This design was run with modified .lib files in place of the original ASAP7 PDK's. Gate delays, capacitances and power were changed (see the excerpt below), so these are not the results of the original ASAP7. The PDK's .lef, .gds and wire RC files are unchanged.

### src/rtl/eprom_pkg.sv
// eprom_pkg: sequencer states, mode encodings and interval sizing helper shared by eprom_prog_seq.
package eprom_pkg;
  typedef enum logic [2:0] {IDLE, FETCH, SETUP, PULSE, HOLD, READ, CMP, NEXT} state_t;
  localparam logic MODE_PROGRAM = 1'b0;
  localparam logic MODE_VERIFY = 1'b1;
  function automatic int max3(input int a, input int b, input int c);
    return (a > b) ? ((a > c) ? a : c) : ((b > c) ? b : c);
  endfunction
endpackage

### src/rtl/eprom_prog_seq_if.sv
// eprom_prog_seq_if: host command, byte stream and status bundle of the EPROM sequencer.
interface eprom_prog_seq_if #(parameter int ADDR_W = 11, parameter int DATA_W = 8);
  logic start;
  logic mode;
  logic [ADDR_W-1:0] base_addr;
  logic [ADDR_W:0] len;
  logic [DATA_W-1:0] wr_data;
  logic wr_vld;
  logic wr_rdy;
  logic busy;
  logic done;
  logic err;
  logic [ADDR_W-1:0] err_addr;
  modport master (output start, mode, base_addr, len, wr_data, wr_vld, input wr_rdy, busy, done, err, err_addr);
  modport slave (input start, mode, base_addr, len, wr_data, wr_vld, output wr_rdy, busy, done, err, err_addr);
endinterface

### src/rtl/eprom_prog_seq_delay_timer.sv
// delay_timer: loadable down-counter; expire is high during the last cycle of a loaded interval.
module delay_timer #(parameter int W = 4) (
  input logic clk,
  input logic rst,
  input logic load,
  input logic run,
  input logic [W-1:0] n,
  output logic expire
);
  logic [W-1:0] cnt;
  always_ff @(posedge clk) begin
    if (rst) cnt <= '0;
    else if (load) cnt <= n;
    else if (run && cnt != '0) cnt <= cnt - 1'b1;
  end
  assign expire = cnt == W'(1);
endmodule

### src/rtl/eprom_prog_seq.sv
// eprom_prog_seq: EPROM program/verify sequencer driven by a host byte stream.
// Define PGM_RETRY_EN to read back each programmed byte and re-pulse up to MAX_RETRY times.
module eprom_prog_seq import eprom_pkg::*; #(
  parameter int ADDR_W = 11,
  parameter int DATA_W = 8,
  parameter int PULSE_CYC = 50000,
  parameter int SETUP_CYC = 4,
  parameter int READ_CYC = 4,
  parameter int MAX_RETRY = 3
) (
  input logic clk,
  input logic rst,
  eprom_prog_seq_if.slave host,
  output logic [ADDR_W-1:0] rom_addr,
  output logic [DATA_W-1:0] rom_dout,
  output logic rom_oe_n,
  output logic rom_pgm,
  output logic rom_rd_n,
  input logic [DATA_W-1:0] rom_din
);
  localparam int TW = $clog2(max3(PULSE_CYC, SETUP_CYC, READ_CYC)) + 1;
  state_t state, state_nx;
  logic mode_q, abort, expire, load, run, match, accept, take;
  logic [ADDR_W:0] left;
  logic [DATA_W-1:0] rd_q;
  logic [TW-1:0] tn;
  assign accept = state == IDLE && host.start;
  assign take = state == FETCH && host.wr_vld;
  assign match = rd_q == rom_dout;
  assign run = state inside {SETUP, PULSE, HOLD, READ};
  assign load = state_nx != state && state_nx inside {SETUP, PULSE, HOLD, READ};
  assign tn = state_nx == PULSE ? TW'(PULSE_CYC) : state_nx == READ ? TW'(READ_CYC) : TW'(SETUP_CYC);
  delay_timer #(.W(TW)) u_timer (.clk(clk), .rst(rst), .load(load), .run(run), .n(tn), .expire(expire));
`ifdef PGM_RETRY_EN
  localparam int RW = $clog2(MAX_RETRY + 1) + 1;
  logic [RW-1:0] tries;
  always_ff @(posedge clk) begin
    if (rst || take) tries <= '0;
    else if (state == CMP && state_nx == SETUP) tries <= tries + 1'b1;
  end
`endif
  always_ff @(posedge clk) begin
    if (rst) state <= IDLE;
    else state <= state_nx;
  end
  always_comb begin
    state_nx = state;
    case (state)
      IDLE: if (host.start) state_nx = host.len == '0 ? NEXT : FETCH;
      FETCH: if (host.wr_vld) state_nx = mode_q == MODE_VERIFY ? READ : SETUP;
      SETUP: if (expire) state_nx = PULSE;
      PULSE: if (expire) state_nx = HOLD;
`ifdef PGM_RETRY_EN
      HOLD: if (expire) state_nx = READ;
      CMP: state_nx = (!match && mode_q == MODE_PROGRAM && tries < RW'(MAX_RETRY)) ? SETUP : NEXT;
`else
      HOLD: if (expire) state_nx = NEXT;
      CMP: state_nx = NEXT;
`endif
      READ: if (expire) state_nx = CMP;
      NEXT: state_nx = (left == '0 || abort) ? IDLE : FETCH;
      default: state_nx = IDLE;
    endcase
  end
  always_comb begin
    host.wr_rdy = state == FETCH;
    host.busy = state != IDLE;
    host.done = state == NEXT && (left == '0 || abort);
    rom_oe_n = !(state inside {SETUP, PULSE, HOLD});
    rom_pgm = state == PULSE;
    rom_rd_n = state != READ;
  end
  // left counts bytes not yet fetched, so NEXT can finish without a separate last-byte flag
  always_ff @(posedge clk) begin
    if (rst) begin
      rom_addr <= '0;
      rom_dout <= '0;
      left <= '0;
      mode_q <= MODE_PROGRAM;
      abort <= 1'b0;
      rd_q <= '0;
      host.err <= 1'b0;
      host.err_addr <= '0;
    end else begin
      if (accept) begin
        rom_addr <= host.base_addr;
        left <= host.len;
        mode_q <= host.mode;
        abort <= 1'b0;
        host.err <= 1'b0;
        host.err_addr <= '0;
      end
      if (take) begin
        rom_dout <= host.wr_data;
        left <= left - 1'b1;
      end
      if (state == READ && expire) rd_q <= rom_din;
      if (state == CMP && state_nx == NEXT && !match) begin
        abort <= 1'b1;
        host.err <= 1'b1;
        host.err_addr <= rom_addr;
      end
      if (state == NEXT && state_nx == FETCH) rom_addr <= rom_addr + 1'b1;
    end
  end
endmodule

### src/flat_wrapper.sv
// flat-port wrapper written by rule: the top's interface ports become plain ports
module eprom_prog_seq_flat import eprom_pkg::*;
#(
  parameter int ADDR_W = 11,
  parameter int DATA_W = 8,
  parameter int PULSE_CYC = 50000,
  parameter int SETUP_CYC = 4,
  parameter int READ_CYC = 4,
  parameter int MAX_RETRY = 3
)
  (clk, rst, rom_addr, rom_dout, rom_oe_n, rom_pgm, rom_rd_n, rom_din, host_start, host_mode, host_base_addr, host_len, host_wr_data, host_wr_vld, host_wr_rdy, host_busy, host_done, host_err, host_err_addr);
  eprom_prog_seq_if #(.ADDR_W(ADDR_W), .DATA_W(DATA_W)) host_i ();
  input logic clk;
  input logic rst;
  output logic [ADDR_W-1:0] rom_addr;
  output logic [DATA_W-1:0] rom_dout;
  output logic rom_oe_n;
  output logic rom_pgm;
  output logic rom_rd_n;
  input logic [DATA_W-1:0] rom_din;
  input wire logic [$bits(host_i.start)-1:0] host_start;
  input wire logic [$bits(host_i.mode)-1:0] host_mode;
  input wire logic [$bits(host_i.base_addr)-1:0] host_base_addr;
  input wire logic [$bits(host_i.len)-1:0] host_len;
  input wire logic [$bits(host_i.wr_data)-1:0] host_wr_data;
  input wire logic [$bits(host_i.wr_vld)-1:0] host_wr_vld;
  output wire logic [$bits(host_i.wr_rdy)-1:0] host_wr_rdy;
  output wire logic [$bits(host_i.busy)-1:0] host_busy;
  output wire logic [$bits(host_i.done)-1:0] host_done;
  output wire logic [$bits(host_i.err)-1:0] host_err;
  output wire logic [$bits(host_i.err_addr)-1:0] host_err_addr;
  assign host_i.start = host_start;
  assign host_i.mode = host_mode;
  assign host_i.base_addr = host_base_addr;
  assign host_i.len = host_len;
  assign host_i.wr_data = host_wr_data;
  assign host_i.wr_vld = host_wr_vld;
  assign host_wr_rdy = host_i.wr_rdy;
  assign host_busy = host_i.busy;
  assign host_done = host_i.done;
  assign host_err = host_i.err;
  assign host_err_addr = host_i.err_addr;
  eprom_prog_seq #(.ADDR_W(ADDR_W), .DATA_W(DATA_W), .PULSE_CYC(PULSE_CYC), .SETUP_CYC(SETUP_CYC), .READ_CYC(READ_CYC), .MAX_RETRY(MAX_RETRY)) u_core (.clk(clk), .rst(rst), .host(host_i), .rom_addr(rom_addr), .rom_dout(rom_dout), .rom_oe_n(rom_oe_n), .rom_pgm(rom_pgm), .rom_rd_n(rom_rd_n), .rom_din(rom_din));
endmodule
### config.mk
export PLATFORM = asap7
export DESIGN_NAME = eprom_prog_seq_flat
export DESIGN_NICKNAME = d
export VERILOG_FILES = /design/src/rtl/eprom_pkg.sv /design/src/rtl/eprom_prog_seq_if.sv /design/src/rtl/eprom_prog_seq_delay_timer.sv /design/src/rtl/eprom_prog_seq.sv /design/src/flat_wrapper.sv
export SDC_FILE = /design/constraint.sdc
export NUM_CORES = 1
export LEC_CHECK = 0
export BC_NLDM_LIB_FILES = /design/modified/asap7sc7p5t_AO_RVT_FF_nldm_211120.lib /design/modified/asap7sc7p5t_INVBUF_RVT_FF_nldm_220122.lib /design/modified/asap7sc7p5t_OA_RVT_FF_nldm_211120.lib /design/modified/asap7sc7p5t_SIMPLE_RVT_FF_nldm_211120.lib /design/modified/asap7sc7p5t_SEQ_RVT_FF_nldm_220123.lib
export BUFFER_PORTS_ARGS = -buffer_cell BUFx2_ASAP7_75t_R
export CORE_UTILIZATION = 55
export CORNER = BC
export DETAILED_ROUTE_END_ITERATION = 8
export GPL_ROUTABILITY_DRIVEN = 0
export GPL_TIMING_DRIVEN = 0
export PLACE_DENSITY_LB_ADDON = 0.1
export SYNTH_ARGS = -nofsm -noshare
export SYNTH_HDL_FRONTEND = slang
export SYNTH_SLANG_ARGS = --single-unit
### constraint.sdc
# times in ps, capacitances in fF
create_clock -name clk -period 350 [get_ports clk]
set_input_delay 70 -clock clk [delete_from_list [all_inputs] [get_ports clk]]
set_output_delay 70 -clock clk [all_outputs]
set_load 3 [all_outputs]
### asap7_excerpts/config.mk
# Some lines of asap7/config.mk
# The design's config.mk overrides what is set with ?=.
export DONT_USE_CELLS          = *x1p*_ASAP7* *xp*_ASAP7*
export DONT_USE_CELLS          += SDF* ICG*
export IO_PLACER_H             ?= M4
export IO_PLACER_V             ?= M5
export PLACE_DENSITY ?= 0.60
export MIN_ROUTING_LAYER       ?= M2
export MIN_CLK_ROUTING_LAYER   ?= M4
export MAX_ROUTING_LAYER       ?= M7
### asap7_excerpts/tech.lef
# Some lines of asap7/lef/asap7_tech_1x_201209.lef
LAYER M1
  TYPE ROUTING ;
  DIRECTION VERTICAL ;
  PITCH 0.036 ;
  WIDTH 0.018 ;
END M1
LAYER M2
  TYPE ROUTING ;
  DIRECTION HORIZONTAL ;
  WIDTH 0.018 ;
  PITCH 0.045 0.036 ;
END M2
LAYER M3
  TYPE ROUTING ;
  DIRECTION VERTICAL ;
  PITCH 0.036 ;
  WIDTH 0.018 ;
END M3
LAYER M4
  TYPE ROUTING ;
  DIRECTION HORIZONTAL ;
  PITCH 0.048 ;
  WIDTH 0.024 ;
END M4
LAYER M5
  TYPE ROUTING ;
  DIRECTION VERTICAL ;
  PITCH 0.048 ;
  WIDTH 0.024 ;
END M5
LAYER M6
  TYPE ROUTING ;
  DIRECTION HORIZONTAL ;
  PITCH 0.064 ;
  WIDTH 0.032 ;
END M6
LAYER M7
  TYPE ROUTING ;
  DIRECTION VERTICAL ;
  PITCH 0.064 ;
  WIDTH 0.032 ;
  TYPE ROUTING ;
  DIRECTION VERTICAL ;
END M7
# Some lines of asap7/lef/asap7sc7p5t_28_R_1x_220121a.lef
SITE asap7sc7p5t
  CLASS CORE ;
  SIZE 0.054 BY 0.270 ;
END asap7sc7p5t
### asap7_excerpts/setRC.tcl
# Some lines of asap7/setRC.tcl
# kohm/um and fF/um, for estimates until the routed wires are extracted.
set_layer_rc -layer M2 -resistance 4.62311E-02 -capacitance 1.84542E-01
set_layer_rc -layer M3 -resistance 3.63251E-02 -capacitance 1.53955E-01
set_layer_rc -layer M4 -resistance 2.03083E-02 -capacitance 1.89434E-01
set_layer_rc -layer M5 -resistance 1.93005E-02 -capacitance 1.71593E-01
set_layer_rc -layer M6 -resistance 1.18619E-02 -capacitance 1.76146E-01
set_layer_rc -layer M7 -resistance 1.25311E-02 -capacitance 1.47030E-01
set_wire_rc -signal -resistance 3.23151E-02 -capacitance 1.73323E-01
set_wire_rc -clock -resistance 5.13971E-02 -capacitance 1.44549E-01
### asap7_excerpts/modified/cells.lib
/* modified .lib (not the original values) */
/* An excerpt, not the whole library; the values are the modified ones that the flow read. Cells:
   for some kinds of gate, the type with the most instances after synthesis of the first run. It
   also covers part of the worst setup path after synthesis of the first run. Delay tables are given
   for some arcs of that path, cut to the rows and columns near its slews and loads. Further tables
   are examples, with their first few index points only. All files have the units and conditions of
   the first. Other cells, attributes and tables are omitted. */
/* /design/modified/asap7sc7p5t_AO_RVT_FF_nldm_211120.lib (modified) */
library (asap7sc7p5t_AO_RVT_FF_nldm_211120) {
  delay_model : table_lookup;
  capacitive_load_unit (1,ff);
  leakage_power_unit : "1pW";
  time_unit : "1ps";
  voltage_unit : "1V";
  nom_voltage : 0.77;
  lu_table_template (delay_template_7x7_x1) {
    variable_1 : input_net_transition;
    variable_2 : total_output_net_capacitance;
  }
  cell (AO21x1_ASAP7_75t_R) {
    area : 0.08748;
    leakage_power () {
      value : 148.447;
    }
    pin (Y) {
      direction : output;
      function : "(A1 * A2) + (B)";
      timing () {
        related_pin : "A2";
        timing_sense : positive_unate;
        timing_type : combinational;
        cell_rise (delay_template_7x7_x1) {
          index_1 ("5, 10, 20, 40");
          index_2 ("0.72, 1.44");
          values ( \
            "13.7535, 16.2736", \
            "15.288, 17.8047", \
            "17.6971, 20.2754", \
            "20.6934, 23.2569" \
          );
        }
      }
    }
    pin (A1) {
      direction : input;
      capacitance : 0.657208;
    }
    pin (A2) {
      direction : input;
      capacitance : 0.672223;
    }
    pin (B) {
      direction : input;
      capacitance : 0.672531;
    }
  }
}
/* /design/modified/asap7sc7p5t_INVBUF_RVT_FF_nldm_220122.lib (modified) */
library (asap7sc7p5t_INVBUF_RVT_FF_nldm_211120) {
  lu_table_template (delay_template_7x7_x1) {
    variable_1 : input_net_transition;
    variable_2 : total_output_net_capacitance;
  }
  cell (BUFx2_ASAP7_75t_R) {
    area : 0.0729;
    leakage_power () {
      value : 143.515;
    }
    pin (Y) {
      direction : output;
      function : "A";
      timing () {
        related_pin : "A";
        timing_sense : positive_unate;
        timing_type : combinational;
        cell_rise (delay_template_7x7_x1) {
          index_1 ("5, 10, 20");
          index_2 ("1.44, 2.88");
          values ( \
            "15.1429, 17.872", \
            "16.9625, 19.6846", \
            "20.1871, 22.8922" \
          );
        }
      }
    }
    pin (A) {
      direction : input;
      capacitance : 0.594353;
    }
  }
  cell (INVx1_ASAP7_75t_R) {
    area : 0.04374;
    leakage_power () {
      value : 51.2074;
    }
    pin (Y) {
      direction : output;
      function : "!A";
      timing () {
        related_pin : "A";
        timing_sense : negative_unate;
        timing_type : combinational;
        cell_rise (delay_template_7x7_x1) {
          index_1 ("5, 10, 20");
          index_2 ("0.72, 1.44");
          values ( \
            "3.96401, 5.47127", \
            "5.09206, 6.75476", \
            "6.68848, 8.89704" \
          );
        }
      }
    }
    pin (A) {
      direction : input;
      capacitance : 0.587996;
    }
  }
}
/* /design/modified/asap7sc7p5t_OA_RVT_FF_nldm_211120.lib (modified) */
library (asap7sc7p5t_OA_RVT_FF_nldm_211120) {
  lu_table_template (delay_template_7x7_x1) {
    variable_1 : input_net_transition;
    variable_2 : total_output_net_capacitance;
  }
  power_lut_template (power_template_7x7_x1) {
    variable_1 : input_transition_time;
    variable_2 : total_output_net_capacitance;
  }
  cell (OA21x2_ASAP7_75t_R) {
    area : 0.10206;
    leakage_power () {
      value : 182.325;
    }
    pin (Y) {
      direction : output;
      function : "(A1 * B) + (A2 * B)";
      timing () {
        related_pin : "A1";
        timing_sense : positive_unate;
        timing_type : combinational;
        cell_rise (delay_template_7x7_x1) {
          index_1 ("5, 10");
          index_2 ("1.44, 2.88");
          values ( \
            "12.9397, 15.0333", \
            "14.1488, 16.2429" \
          );
        }
      }
      internal_power () {
        related_pin : "B";
        when : "(!A1 * A2)";
        rise_power (power_template_7x7_x1) {
          index_1 ("5, 10, 20");
          index_2 ("1.44, 2.88");
          values ( \
            "0.296274, 0.309985", \
            "0.288223, 0.301024", \
            "0.281734, 0.290894" \
          );
        }
      }
    }
    pin (A1) {
      direction : input;
      capacitance : 0.69256;
    }
    pin (A2) {
      direction : input;
      capacitance : 0.726309;
    }
    pin (B) {
      direction : input;
      capacitance : 0.71268;
    }
  }
}
/* /design/modified/asap7sc7p5t_SIMPLE_RVT_FF_nldm_211120.lib (modified) */
library (asap7sc7p5t_SIMPLE_RVT_FF_nldm_250407) {
  lu_table_template (delay_template_7x7) {
    variable_1 : input_net_transition;
    variable_2 : total_output_net_capacitance;
  }
  power_lut_template (power_template_7x7) {
    variable_1 : input_transition_time;
    variable_2 : total_output_net_capacitance;
  }
  cell (AND2x2_ASAP7_75t_R) {
    area : 0.08748;
    cell_leakage_power : 94.1312;
    leakage_power () {
      value : 94.1312;
    }
    pin (Y) {
      direction : output;
      function : "(A * B)";
      internal_power () {
        related_pin : "B";
        rise_power (power_template_7x7) {
          index_1 ("5, 10, 20");
          index_2 ("1.44, 2.88, 5.76");
          values ( \
            "1.04523, 1.08013, 1.11373", \
            "1.02942, 1.05993, 1.09693", \
            "1.00953, 1.0284, 1.06803" \
          );
        }
      }
    }
    pin (A) {
      direction : input;
      capacitance : 0.678632;
    }
    pin (B) {
      direction : input;
      capacitance : 0.692413;
    }
  }
  cell (AND4x2_ASAP7_75t_R) {
    area : 0.11664;
    pin (Y) {
      direction : output;
      function : "(A * B * C * D)";
      timing () {
        related_pin : "B";
        timing_sense : positive_unate;
        timing_type : combinational;
        cell_rise (delay_template_7x7) {
          index_1 ("5, 10");
          index_2 ("1.44, 2.88, 5.76");
          values ( \
            "18.8152, 21.265, 25.2637", \
            "19.5213, 21.9754, 25.9684" \
          );
        }
      }
      timing () {
        related_pin : "D";
        timing_sense : positive_unate;
        timing_type : combinational;
        cell_rise (delay_template_7x7) {
          index_1 ("10, 20, 40");
          index_2 ("1.44, 2.88, 5.76, 11.52");
          values ( \
            "20.1866, 22.6412, 26.6352, 33.3693", \
            "20.9722, 23.424, 27.4166, 34.1513", \
            "22.2081, 24.6863, 28.7171, 35.4787" \
          );
        }
      }
    }
    pin (A) {
      direction : input;
      capacitance : 0.788218;
    }
    pin (B) {
      direction : input;
      capacitance : 0.73637;
    }
    pin (C) {
      direction : input;
      capacitance : 0.73364;
    }
    pin (D) {
      direction : input;
      capacitance : 0.754918;
    }
  }
  cell (NAND2x1_ASAP7_75t_R) {
    area : 0.08748;
    cell_leakage_power : 72.2926;
    leakage_power () {
      value : 72.2926;
    }
    pin (Y) {
      direction : output;
      function : "(!A) + (!B)";
      timing () {
        related_pin : "A";
        timing_sense : negative_unate;
        timing_type : combinational;
        cell_rise (delay_template_7x7) {
          index_1 ("5, 10, 20");
          index_2 ("0.72, 1.44, 2.88");
          values ( \
            "11.0896, 13.9528, 19.5185", \
            "13.4334, 16.3137, 21.9173", \
            "17.5808, 21.008, 26.8325" \
          );
        }
      }
    }
    pin (A) {
      direction : input;
      capacitance : 1.0574;
    }
    pin (B) {
      direction : input;
      capacitance : 1.05894;
    }
  }
  cell (NOR2x1_ASAP7_75t_R) {
    area : 0.08748;
    cell_leakage_power : 71.103;
    leakage_power () {
      value : 71.103;
    }
    pin (Y) {
      direction : output;
      function : "(!A * !B)";
      timing () {
        related_pin : "A";
        timing_sense : negative_unate;
        timing_type : combinational;
        cell_rise (delay_template_7x7) {
          index_1 ("5, 10, 20");
          index_2 ("0.72, 1.44, 2.88");
          values ( \
            "6.0407, 7.72253, 11.012", \
            "7.12574, 8.86125, 12.1671", \
            "8.52362, 10.5928, 14.2662" \
          );
        }
      }
    }
    pin (A) {
      direction : input;
      capacitance : 1.01318;
    }
    pin (B) {
      direction : input;
      capacitance : 1.0269;
    }
  }
  cell (OR3x1_ASAP7_75t_R) {
    area : 0.08748;
    cell_leakage_power : 67.7102;
    leakage_power () {
      value : 67.7102;
    }
    pin (Y) {
      direction : output;
      function : "(A) + (B) + (C)";
      timing () {
        related_pin : "A";
        timing_sense : positive_unate;
        timing_type : combinational;
        cell_rise (delay_template_7x7) {
          index_1 ("5, 10, 20");
          index_2 ("0.72, 1.44, 2.88");
          values ( \
            "8.58756, 10.3768, 13.7306", \
            "9.79729, 11.5888, 14.949", \
            "11.4497, 13.267, 16.6732" \
          );
        }
      }
    }
    pin (A) {
      direction : input;
      capacitance : 0.581789;
    }
    pin (B) {
      direction : input;
      capacitance : 0.545736;
    }
    pin (C) {
      direction : input;
      capacitance : 0.575179;
    }
  }
  cell (XNOR2x2_ASAP7_75t_R) {
    area : 0.16038;
    cell_leakage_power : 145.103;
    leakage_power () {
      value : 145.103;
    }
    pin (Y) {
      direction : output;
      function : "(A * B) + (!A * !B)";
    }
    pin (A) {
      direction : input;
      capacitance : 0.941549;
    }
    pin (B) {
      direction : input;
      capacitance : 0.882476;
    }
  }
  cell (XOR2x2_ASAP7_75t_R) {
    area : 0.16038;
    pin (Y) {
      direction : output;
      function : "(A * !B) + (!A * B)";
      timing () {
        related_pin : "B";
        timing_sense : non_unate;
        timing_type : combinational;
        cell_rise (delay_template_7x7) {
          index_1 ("10, 20, 40");
          index_2 ("1.44, 2.88, 5.76");
          values ( \
            "28.1852, 31.0998, 36.0605", \
            "31.4711, 34.383, 39.3463", \
            "36.387, 39.286, 44.2428" \
          );
        }
      }
    }
    pin (A) {
      direction : input;
      capacitance : 0.866369;
    }
    pin (B) {
      direction : input;
      capacitance : 0.941114;
    }
  }
}
/* /design/modified/asap7sc7p5t_SEQ_RVT_FF_nldm_220123.lib (modified) */
library (asap7sc7p5t_SEQ_RVT_FF_nldm_220123) {
  lu_table_template (delay_template_7x7) {
    variable_1 : input_net_transition;
    variable_2 : total_output_net_capacitance;
  }
  power_lut_template (passive_power_template_7x1) {
    variable_1 : input_transition_time;
  }
  cell (DFFHQNx1_ASAP7_75t_R) {
    area : 0.2916;
    leakage_power () {
      value : 149.191;
    }
    pin (QN) {
      direction : output;
      function : "IQN";
      timing () {
        related_pin : "CLK";
        timing_sense : non_unate;
        timing_type : rising_edge;
        cell_rise (delay_template_7x7) {
          index_1 ("5, 10");
          index_2 ("2.88, 5.76, 11.52");
          values ( \
            "56.9941, 69.2103, 90.5945", \
            "59.0567, 71.3005, 92.7021" \
          );
        }
      }
    }
    pin (CLK) {
      direction : input;
      capacitance : 0.443708;
      internal_power () {
        when : "(!D * !QN)";
        fall_power (passive_power_template_7x1) {
          index_1 ("5, 10");
          values ( \
            "0.810231, 0.803691" \
          );
        }
      }
    }
    pin (D) {
      direction : input;
      capacitance : 0.528147;
    }
    ff (IQN,IQNN) {
      clocked_on : "CLK";
      next_state : "!D";
    }
  }
}
(results with the modified .lib)
# Cells and area after synthesis of the first run, for the excerpt's cell types

Instances and area:

| cell type        | count | area (µm²) |
|---|---|---|
| DFFHQNx1         | 72    | 20.995 |
| INVx1            | 55    | 2.406 |
| OA21x2           | 38    | 3.878 |
| AND2x2           | 35    | 3.062 |
| AO21x1           | 32    | 2.799 |
| NOR2x1           | 22    | 1.925 |
| BUFx2            | 21    | 1.531 |
| NAND2x1          | 20    | 1.750 |
| OR3x1            | 18    | 1.575 |
| XNOR2x2          | 15    | 2.406 |
| AND4x2           | 3     | 0.350 |
| XOR2x2           | 2     | 0.321 |
| other types (19) | 141   | 15.601 |
| all cells        | 474   | 58.597 |

# Worst setup path after synthesis of the first run, arc by arc

Ideal clock, no wire load.

Kind: register to register
Launch clock arrival: 0.0 ps

Arc by arc:

| cell type | timing arc | edges      | slew at the input (ps) | load capacitance (fF) | cell delay (ps) |
|---|---|---|---|---|---|
| DFFHQNx1  | CLK->QN    | rise->rise | 0.0                    | 4.37                  | 61.2 |
| AND4x1    | C->Y       | rise->rise | 45.8                   | 2.91                  | 25.6 |
| AND4x2    | D->Y       | rise->rise | 17.8                   | 4.84                  | 26.0 |
| AO21x1    | A2->Y      | rise->rise | 16.9                   | 0.74                  | 17.0 |
| AND4x2    | B->Y       | rise->rise | 9.2                    | 4.44                  | 24.0 |
| XOR2x2    | B->Y       | rise->rise | 15.9                   | 4.86                  | 36.5 |
| AO21x1    | A2->Y      | rise->rise | 21.0                   | 0.62                  | 17.5 |
| AND5x1    | C->Y       | rise->rise | 8.5                    | 0.53                  | 21.1 |

Data arrival time: 228.9 ps
Data required time: 329.5 ps
Slack: 100.6 ps

(results with the modified .lib)
==> run_results.csv, run 1 <==
group,metric,value,unit
final_layout,drive_above_1_share,44.5,%
sta,rsz0062_at_grt,"no",
sta,fmax,3060,MHz
cts,cts_buffer_depth,2,
worst_setup_path,worstPathArrival,257,ps
routing,drtIter0Drc,113,
cts,htreeDepth,3,
routing,antenna_left,0,
die,num_io_pins,81,
die,die_h,12.3,um
synth,synth_top_area_share,35.8,%
sta,fin_worst_skew,4.32,ps
routing,viasPerCell,7.29,
cts,clk_latency,57,ps
cts,cts_resized,0,
synth,syn-instance-count,474,
outcome,outcome,"finished clean",
die,initial_core_util,57.2,%
worst_setup_path,start_kind,"flop",
routing,wl_per_cell,1.94,um
final_layout,stdcell_count,643,
sta,hold_violations,0,
final_layout,register_area,21.0,um2
synth,synth_top_area_cell,"DFFHQNx1",
synth,ys_async_sr_fraction,0,%
die,fp.coreArea,102,um2
synth,synth_area,58.6,um2
final_layout,multi_input_area,33.4,um2
place,dp_slack,80.2,ps
worst_setup_path,critical_path_class,"flop to output port",
worst_setup_path,required,280,ps
cts,cts_tree,"done",
min_path,hp-class,"primary input to flop",
routing,num_vias,4690,
final_layout,area_growth,16.3,%
routing,wl_m2,485,um
cts,clk_pin_slew_worst_paths,27,ps
routing,drt_pass1_iterations,4,
synth,yosysWarningCount,1,
routing,routed_wl,1.25,mm
synth,ys.flop_type,"DFFHQNx1",
sta,post-route-period-util,93.4,%
global_route,overflow,0,
final_layout,layout_common_cells,"109 x BUFx2, 72 x DFFHQNx1, 56 x INVx1",
synth,synth_area_leaders,"DFFHQNx1 36%, OA21x2 6.6%, OA211x2 6.0%, AND2x2 5.2%, AO21x1 4.8%",
final_layout,nNetsFinal,608,
final_layout,fillers,597,
synth,yosys_register_bits,72,
routing,drc,0,
cts,clockRootBuffer,"BUFx2",
sta,min_period,327,ps
place,dp_cells,627,
job,maxCapViolations,0,
power,ir_worst_vdd,8940,uV
die,rows,37,
global_route,grt_max_degree,12,
die,die_x,12.3,um
global_route,groute.usage.overall,10.4,%
routing,route.m4.wl,160,um
final_layout,final_common_cell,"BUFx2",
synth,synth_fp_nets,518,
synth,postSynthAreaPerCell,0.124,um2
synth,ys_seq_area_share,35.8,%
die,die_area,152,um2
cts,cts_setup_buffers,0,
sta,setup_viol,0,
sta,tightestPinTransition,83.0,ps
place,dpl.hpwl,943,um
sta,finalSetupTns,0,ps
routing,route.m3.wl,564,um
worst_setup_path,endpoint_kind,"output port",
final_layout,diodes,0,
power,p_leak,57.0,nW
global_route,grt_pass1_wl,2.04,mm
worst_setup_path,cp_max_fo,10,
sta,slew_headroom,74.1,%
cts,cts_sinks,72,
cts,cts_hold_buf,0,
synth,ys_types,31,
power,power.density,19700,nW/um2
place,port_buffers,79,
cts,cts_buffers,9,
global_route,grt_pass1_vias,4458,
sta,maxSlewViolCount,0,
sta,setup_ws,23.2,ps
-- area by class of cell --
class	instances	share of cell area, %
multi-input cells	324	49.0
flip-flops and latches	72	30.8
repair buffers	79	8.45
inverters	55	3.53
well taps	74	3.17
plain buffers	23	2.59
clock buffers	14	2.25
clock inverters	2	0.192
-- sequential cells by signal, indices dropped and copies added (netlist names) --
register	flops
u_core.host.err	1
u_core.state	3
u_core.mode_q	1
u_core.u_timer.cnt	17
u_core.rd_q	8
u_core.rom_addr	11
u_core.rom_dout	8
u_core.host.err_addr	11
u_core.left	12
-- cells in the mapped netlist, drive strengths merged, types with 4 or more instances --
cell type and count:
AO21 32, BUF 23, OR4 6, XNOR2 15, NAND2 22, AO32 15, NAND3 5, OR2 8
AND4 21, OA211 30, AND5 4, OR3 18, INV 55, NOR2 22, AOI21 12, DFFHQN 72
OA21 38, AND2 35, AND3 30
-- routing by layer --
metal / share of wire (%) / up-vias / GRT usage, %
M1: - / 1851 / -
M5: 2.8 / 0 / 2.93
M6: 0 / 0 / 0
M7: 0 / - / 0
M3: 45 / 318 / 19.2
M2: 39 / 2482 / 24.6
M4: 13 / 39 / 4.52
-- path summary, 6_finish.rpt --
path                                             start                endpoint  slack, ps  depth (start not counted)
worst max-delay path                   u_core.state[1]             host_wr_rdy         23                          5
worst max register to register   u_core.u_timer.cnt[6]  u_core.u_timer.cnt[16]         84                          7
worst min-delay path                        rom_din[6]          u_core.rd_q[6]         25                          2
worst min register to register  u_core.u_timer.cnt[16]  u_core.u_timer.cnt[16]         48                          2
-- metrics by stage --
step | util (%) | hold slack [ps] | cell area (um2) | total power [mW]
final | 66.5 | 24.9 | 68.2 | 1.34
after global routing | 66.5 | 18.2 | 68.2 | 1.38
after CTS | 66.5 | 22.9 | 68.2 | 1.34
after detailed placement | 64.9 | 47.7 | 66.5 | 1.07
after global placement | 64.9 | 46.5 | 66.5 | 1.06
after floorplan | - | 45.0 | 58.6 | 0.990
-- where the power goes --
group | internal, mW | total, mW | switching [mW]
sequential | 0.406 | 0.444 | 0.0375
combinational | 0.362 | 0.614 | 0.252
clock | 0.186 | 0.285 | 0.0993
-- worst max-delay path, stage by stage (launching register included) --
cell,delay (ps)
DFFHQNx1,74
INVx1,24
OR3x1,24
INVx1,17
BUFx2,33
BUFx2,27
-- cells by family (layout without fill, tap and decap cells) --
| logic type | count (synthesis) | after routing | share of synthesized area (%) |
|---|---|---|---|
| XOR/XNOR | 17 | 17 | 4.65 |
| AND/OR/NAND/NOR | 171 | 171 | 27.3 |
| buffers and inverters | 78 | 173 | 7.12 |
| flip-flops | 72 | 72 | 35.8 |
| AO/OA/AOI/OAI | 136 | 136 | 25.1 |
Power figures use the tool's default switching activity.
==> run 2: changes to the inputs <==
--- a/config.mk
+++ b/config.mk
@@ -6,13 +6,13 @@
 export NUM_CORES = 1
 export LEC_CHECK = 0
 export BC_NLDM_LIB_FILES = /design/modified/asap7sc7p5t_AO_RVT_FF_nldm_211120.lib /design/modified/asap7sc7p5t_INVBUF_RVT_FF_nldm_220122.lib /design/modified/asap7sc7p5t_OA_RVT_FF_nldm_211120.lib /design/modified/asap7sc7p5t_SIMPLE_RVT_FF_nldm_211120.lib /design/modified/asap7sc7p5t_SEQ_RVT_FF_nldm_220123.lib
-export BUFFER_PORTS_ARGS = -buffer_cell BUFx2_ASAP7_75t_R
+export BUFFER_PORTS_ARGS = -buffer_cell BUFx4_ASAP7_75t_R
 export CORE_UTILIZATION = 55
 export CORNER = BC
 export DETAILED_ROUTE_END_ITERATION = 8
 export GPL_ROUTABILITY_DRIVEN = 0
 export GPL_TIMING_DRIVEN = 0
-export PLACE_DENSITY_LB_ADDON = 0.1
+export PLACE_DENSITY = 0.8
 export SYNTH_ARGS = -nofsm -noshare
 export SYNTH_HDL_FRONTEND = slang
 export SYNTH_SLANG_ARGS = --single-unit
(results with the modified .lib)
==> run_results.csv, run 2 (synthesized netlist as in run 1, its figures left out) <==
group,metric,value,unit
cts,htreeDepth,3,
routing,wl_per_cell,1.94,um
worst_setup_path,endpoint_kind,"output port",
cts,clk_pin_slew_worst_paths,31,ps
global_route,grt_pass1_vias,4410,
routing,antenna_left,0,
power,ir_worst_vdd,7090,uV
sta,min_period,332,ps
global_route,overflow,0,
final_layout,area_growth,20.1,%
final_layout,diodes,0,
die,die_area,152,um2
sta,rsz0062_at_grt,"no",
final_layout,multi_input_area,33.4,um2
sta,setup_viol,0,
final_layout,register_area,21.0,um2
job,maxCapViolations,0,
power,power.density,19100,nW/um2
final_layout,layout_common_cells,"79 x BUFx4, 72 x DFFHQNx1, 55 x INVx1",
power,switching_share,29.4,%
routing,routed_wl,1.25,mm
power,sequentialPowerShare,33.1,%
power,p_leak,61.4,nW
sta,maxSlewViolCount,0,
die,initial_core_util,57.2,%
die,rows,37,
outcome,outcome,"finished clean",
place,dpl.hpwl,961,um
cts,clk_latency,56,ps
final_layout,largest_register_ffs,17,
place,port_buffers,79,
routing,drc,0,
global_route,grt_pass1_wl,2.05,mm
cts,cts_tree,"done",
sta,finalSetupTns,0,ps
final_layout,regMostFlops,"u_core.u_timer.cnt",
final_layout,drive_above_1_share,44.6,%
routing,viasPerCell,7.25,
sta,fin_worst_skew,5.59,ps
die,num_io_pins,81,
power,p_switching,395,uW
die,fp.coreArea,102,um2
final_layout,nNetsFinal,608,
cts,cts_hold_buf,0,
routing,drt_pass1_iterations,4,
final_layout,fillers,558,
cts,cts_sinks,72,
power,internal_power,948,uW
routing,drtIter0Drc,98,
final_layout,postLayoutCoreUtil,68.6,%
cts,cts_buffers,9,
global_route,grt_max_degree,13,
final_layout,final_common_cell,"BUFx4",
worst_setup_path,start_kind,"flop",
power,p_comb_share,47.5,%
die,die_h,12.3,um
worst_setup_path,cp_max_fo,10,
worst_setup_path,critical_path_class,"flop to output port",
sta,hold_violations,0,
worst_setup_path,worstPathArrival,262,ps
cts,cts_setup_buffers,0,
cts,cts_resized,0,
sta,tightestPinTransition,81.1,ps
sta,slew_headroom,74.7,%
sta,post-route-period-util,94.8,%
final_layout,largest_registers,"u_core.u_timer.cnt: 17 flops, u_core.left: 12 flops",
routing,num_vias,4660,
worst_setup_path,required,280,ps
cts,cts_buffer_depth,2,
power,power_frac_clock,19.4,%
sta,fmax,3010,MHz
min_path,hp-class,"primary input to flop",
die,die_x,12.3,um
global_route,groute.usage.overall,10.3,%
cts,clockRootBuffer,"BUFx2",
==> run 2: worst paths after layout <==
check / slack (ps) / cells after the start / end / start
worst min register to register: 48 / 2 / u_core.u_timer.cnt[16] / u_core.u_timer.cnt[16]
worst min-delay path: 31 / 2 / u_core.rd_q[4] / rom_din[4]
worst max-delay path: 18 / 5 / host_wr_rdy / u_core.state[1]
worst max register to register: 81 / 8 / u_core.u_timer.cnt[1] / u_core.state[1]
==> run 2: critical path, cell delays in order, from the launching register on <==
cell      delay [ps]
DFFHQNx1          76
INVx1             24
OR3x1             24
INVx1             17
BUFx2             33
BUFx4             31
==> run 2: cell type report <==
type                       count  share of cell area, %
tap                           74                   3.07
sequential                    72                   29.8
buffer                        23                   2.51
timing repair buffer          79                   11.5
clock buffer                  13                   1.84
multi-input combinational    324                   47.5
clock inverter                 3                  0.352
inverter                      55                   3.42
==> run 2: power by group through the flow <==
stage                     Combinational, mW  Sequential (mW)  Clock [mW]
after global routing                  0.658            0.447       0.271
after CTS                             0.635            0.444       0.261
final                                 0.638            0.444       0.261
after detailed placement              0.634            0.457           0
after floorplan                       0.537            0.453           0
after global placement                0.629            0.457           0
==> run 2: per-layer routing <==
metal	global-route usage, %	vias to the layer above	wire length, um
M5	2.35	0	30
M6	0	0	0
M1	-	1851	-
M7	0	-	0
M2	24.3	2480	480
M3	19.8	288	583
M4	4.18	41	153
==> run 2: through the flow <==
step | instances | instance area, um2 | power, mW | hold slack, ps | setup slack, ps
after detailed placement | 627 | 68.8 | 1.09 | 46.7 | 78.1
after floorplan | 474 | 58.6 | 0.990 | 45.0 | 101
final | 643 | 70.4 | 1.34 | 30.6 | 18.3
after global placement | 627 | 68.8 | 1.09 | 46.6 | 80.4
after CTS | 643 | 70.4 | 1.34 | 29.9 | 19.1
after global routing | 643 | 70.4 | 1.38 | 26.8 | 8.67
==> run 3: changes to the inputs <==
--- a/config.mk
+++ b/config.mk
@@ -12,7 +12,7 @@
 export DETAILED_ROUTE_END_ITERATION = 8
 export GPL_ROUTABILITY_DRIVEN = 0
 export GPL_TIMING_DRIVEN = 0
-export PLACE_DENSITY = 0.8
+export PLACE_DENSITY = 0.77
 export SYNTH_ARGS = -nofsm -noshare
 export SYNTH_HDL_FRONTEND = slang
 export SYNTH_SLANG_ARGS = --single-unit
(results with the modified .lib)
==> run_results.csv, run 3 (synthesized netlist as in run 1, its figures left out) <==
group,metric,value,unit
worst_setup_path,path_cells,"INVx1, OR3x1, INVx1, BUFx2, BUFx4",
sta,tightestPinTransition,82.0,ps
die,rows,37,
die,die_area,152,um2
worst_setup_path,slowest_stage,"DFFHQNx1",
worst_setup_path,critPathMostFrequentCell,"INVx1",
die,initial_core_util,57.2,%
place,port_buffers,79,
die,die_x,12.3,um
final_layout,regMostFlops,"u_core.u_timer.cnt",
global_route,grt_max_degree,12,
final_layout,final_common_cell,"BUFx4",
cts,cts_buffers,9,
sta,maxSlewViolCount,0,
routing,antenna_left,0,
routing,num_vias,4648,
cts,clk_pin_slew_worst_paths,28,ps
routing,viasPerCell,7.23,
power,ir_worst_vdd,9650,uV
worst_setup_path,required,280,ps
final_layout,area_growth,20.3,%
sta,fmax,3040,MHz
sta,slew_headroom,74.4,%
cts,clk_latency,56,ps
worst_setup_path,critPathMaxStageDelay,74,ps
sta,rsz0062_at_grt,"no",
power,power.density,19500,nW/um2
global_route,grt_pass1_vias,4242,
job,maxCapViolations,0,
global_route,groute.usage.overall,10.4,%
global_route,overflow,0,
sta,whs,31.2,ps
final_layout,layout_common_cells,"79 x BUFx4, 72 x DFFHQNx1, 56 x INVx1",
global_route,grt_pass1_wl,2.06,mm
die,num_io_pins,81,
routing,drt_pass1_iterations,4,
routing,routed_wl,1.27,mm
sta,post-route-period-util,93.9,%
cts,cts_resized,0,
min_path,hp-class,"primary input to flop",
final_layout,nNetsFinal,608,
sta,min_period,329,ps
worst_setup_path,crit_family,"buffers and inverters",
final_layout,fillers,576,
worst_setup_path,crit_buf_inv,4,
sta,hold_violations,0,
sta,setup_ws,21.4,ps
cts,htreeDepth,3,
place,dpl.hpwl,964,um
routing,drtIter0Drc,118,
cts,cts_sinks,72,
final_layout,drive_above_1_share,44.5,%
cts,cts_hold_buf,0,
routing,wl_per_cell,1.97,um
worst_setup_path,worstPathArrival,259,ps
sta,finalSetupTns,0,ps
outcome,outcome,"finished clean",
final_layout,postLayoutCoreUtil,68.8,%
die,die_h,12.3,um
cts,cts_setup_buffers,0,
sta,setup_viol,0,
sta,fin_worst_skew,4.48,ps
final_layout,diodes,0,
worst_setup_path,start_kind,"flop",
cts,clockRootBuffer,"BUFx2",
cts,cts_buffer_depth,2,
worst_setup_path,endpoint_kind,"output port",
worst_setup_path,critical_path_class,"flop to output port",
place,dp_slack,77.2,ps
die,fp.coreArea,102,um2
worst_setup_path,cp_max_fo,10,
power,p_leak,61.6,nW
final_layout,largest_register_ffs,17,
routing,drc,0,
final_layout,largest_registers,"u_core.u_timer.cnt: 17 flops, u_core.left: 12 flops",
cts,cts_tree,"done",
==> run 3: cell count changes in the layout (fill, tap and decap cells not counted), sizes merged <==
cell | previous run | this run
INV | 58 | 56
BUF | 115 | 117
==> run 3: worst paths after layout <==
path	start	end	slack (ps)	cells after the start
setup reg to reg	u_core.state[0]	u_core.u_timer.cnt[12]	82	8
hold reg to reg	u_core.u_timer.cnt[16]	u_core.u_timer.cnt[16]	47	2
setup / recovery	u_core.state[1]	host_wr_rdy	21	5
hold / removal	rom_din[7]	u_core.rd_q[7]	31	2
==> run 3: layout make-up <==
class / count / area (um2) / share of cell area, %
clock buffer: 15 / 1.62 / 2.30
tap: 74 / 2.16 / 3.06
multi-input combinational: 324 / 33.4 / 47.4
sequential: 72 / 21.0 / 29.8
inverter: 55 / 2.41 / 3.41
buffer: 23 / 1.76 / 2.50
clock inverter: 1 / 0.0437 / 0.0621
timing repair buffer: 79 / 8.06 / 11.4
==> run 3: through the flow <==
stage / total power, mW / cells / area, um2
final: 1.37 / 643 / 70.5
after detailed placement: 1.09 / 627 / 68.8
after global placement: 1.09 / 627 / 68.8
after floorplan: 0.990 / 474 / 58.6
after CTS: 1.37 / 643 / 70.5
after global routing: 1.41 / 643 / 70.5
==> run 3: per-layer routing <==
layer  vias up  routed length, um  GRT usage [%]
M4          44                150           3.94
M2        2436                508           25.1
M6           0                  0              0
M5           0                 31           2.54
M1        1851                  -              -
M7           -                  0              0
M3         317                578           19.7
==> run 3: worst register-to-register path, stage delays in order, from the launching register on <==
cell	delay, ps
DFFHQNx1	53
BUFx3	24
AND3x2	23
NAND2x2	25
OR4x1	33
AND4x2	16
XOR2x2	37
NAND2x2	25
OA211x2	32
==> run 3: where the power goes <==
group | switching, mW | internal, mW | leakage, nW
Combinational | 0.252 | 0.386 | 47.9
Sequential | 0.0376 | 0.407 | 11.7
Clock | 0.101 | 0.191 | 2.07
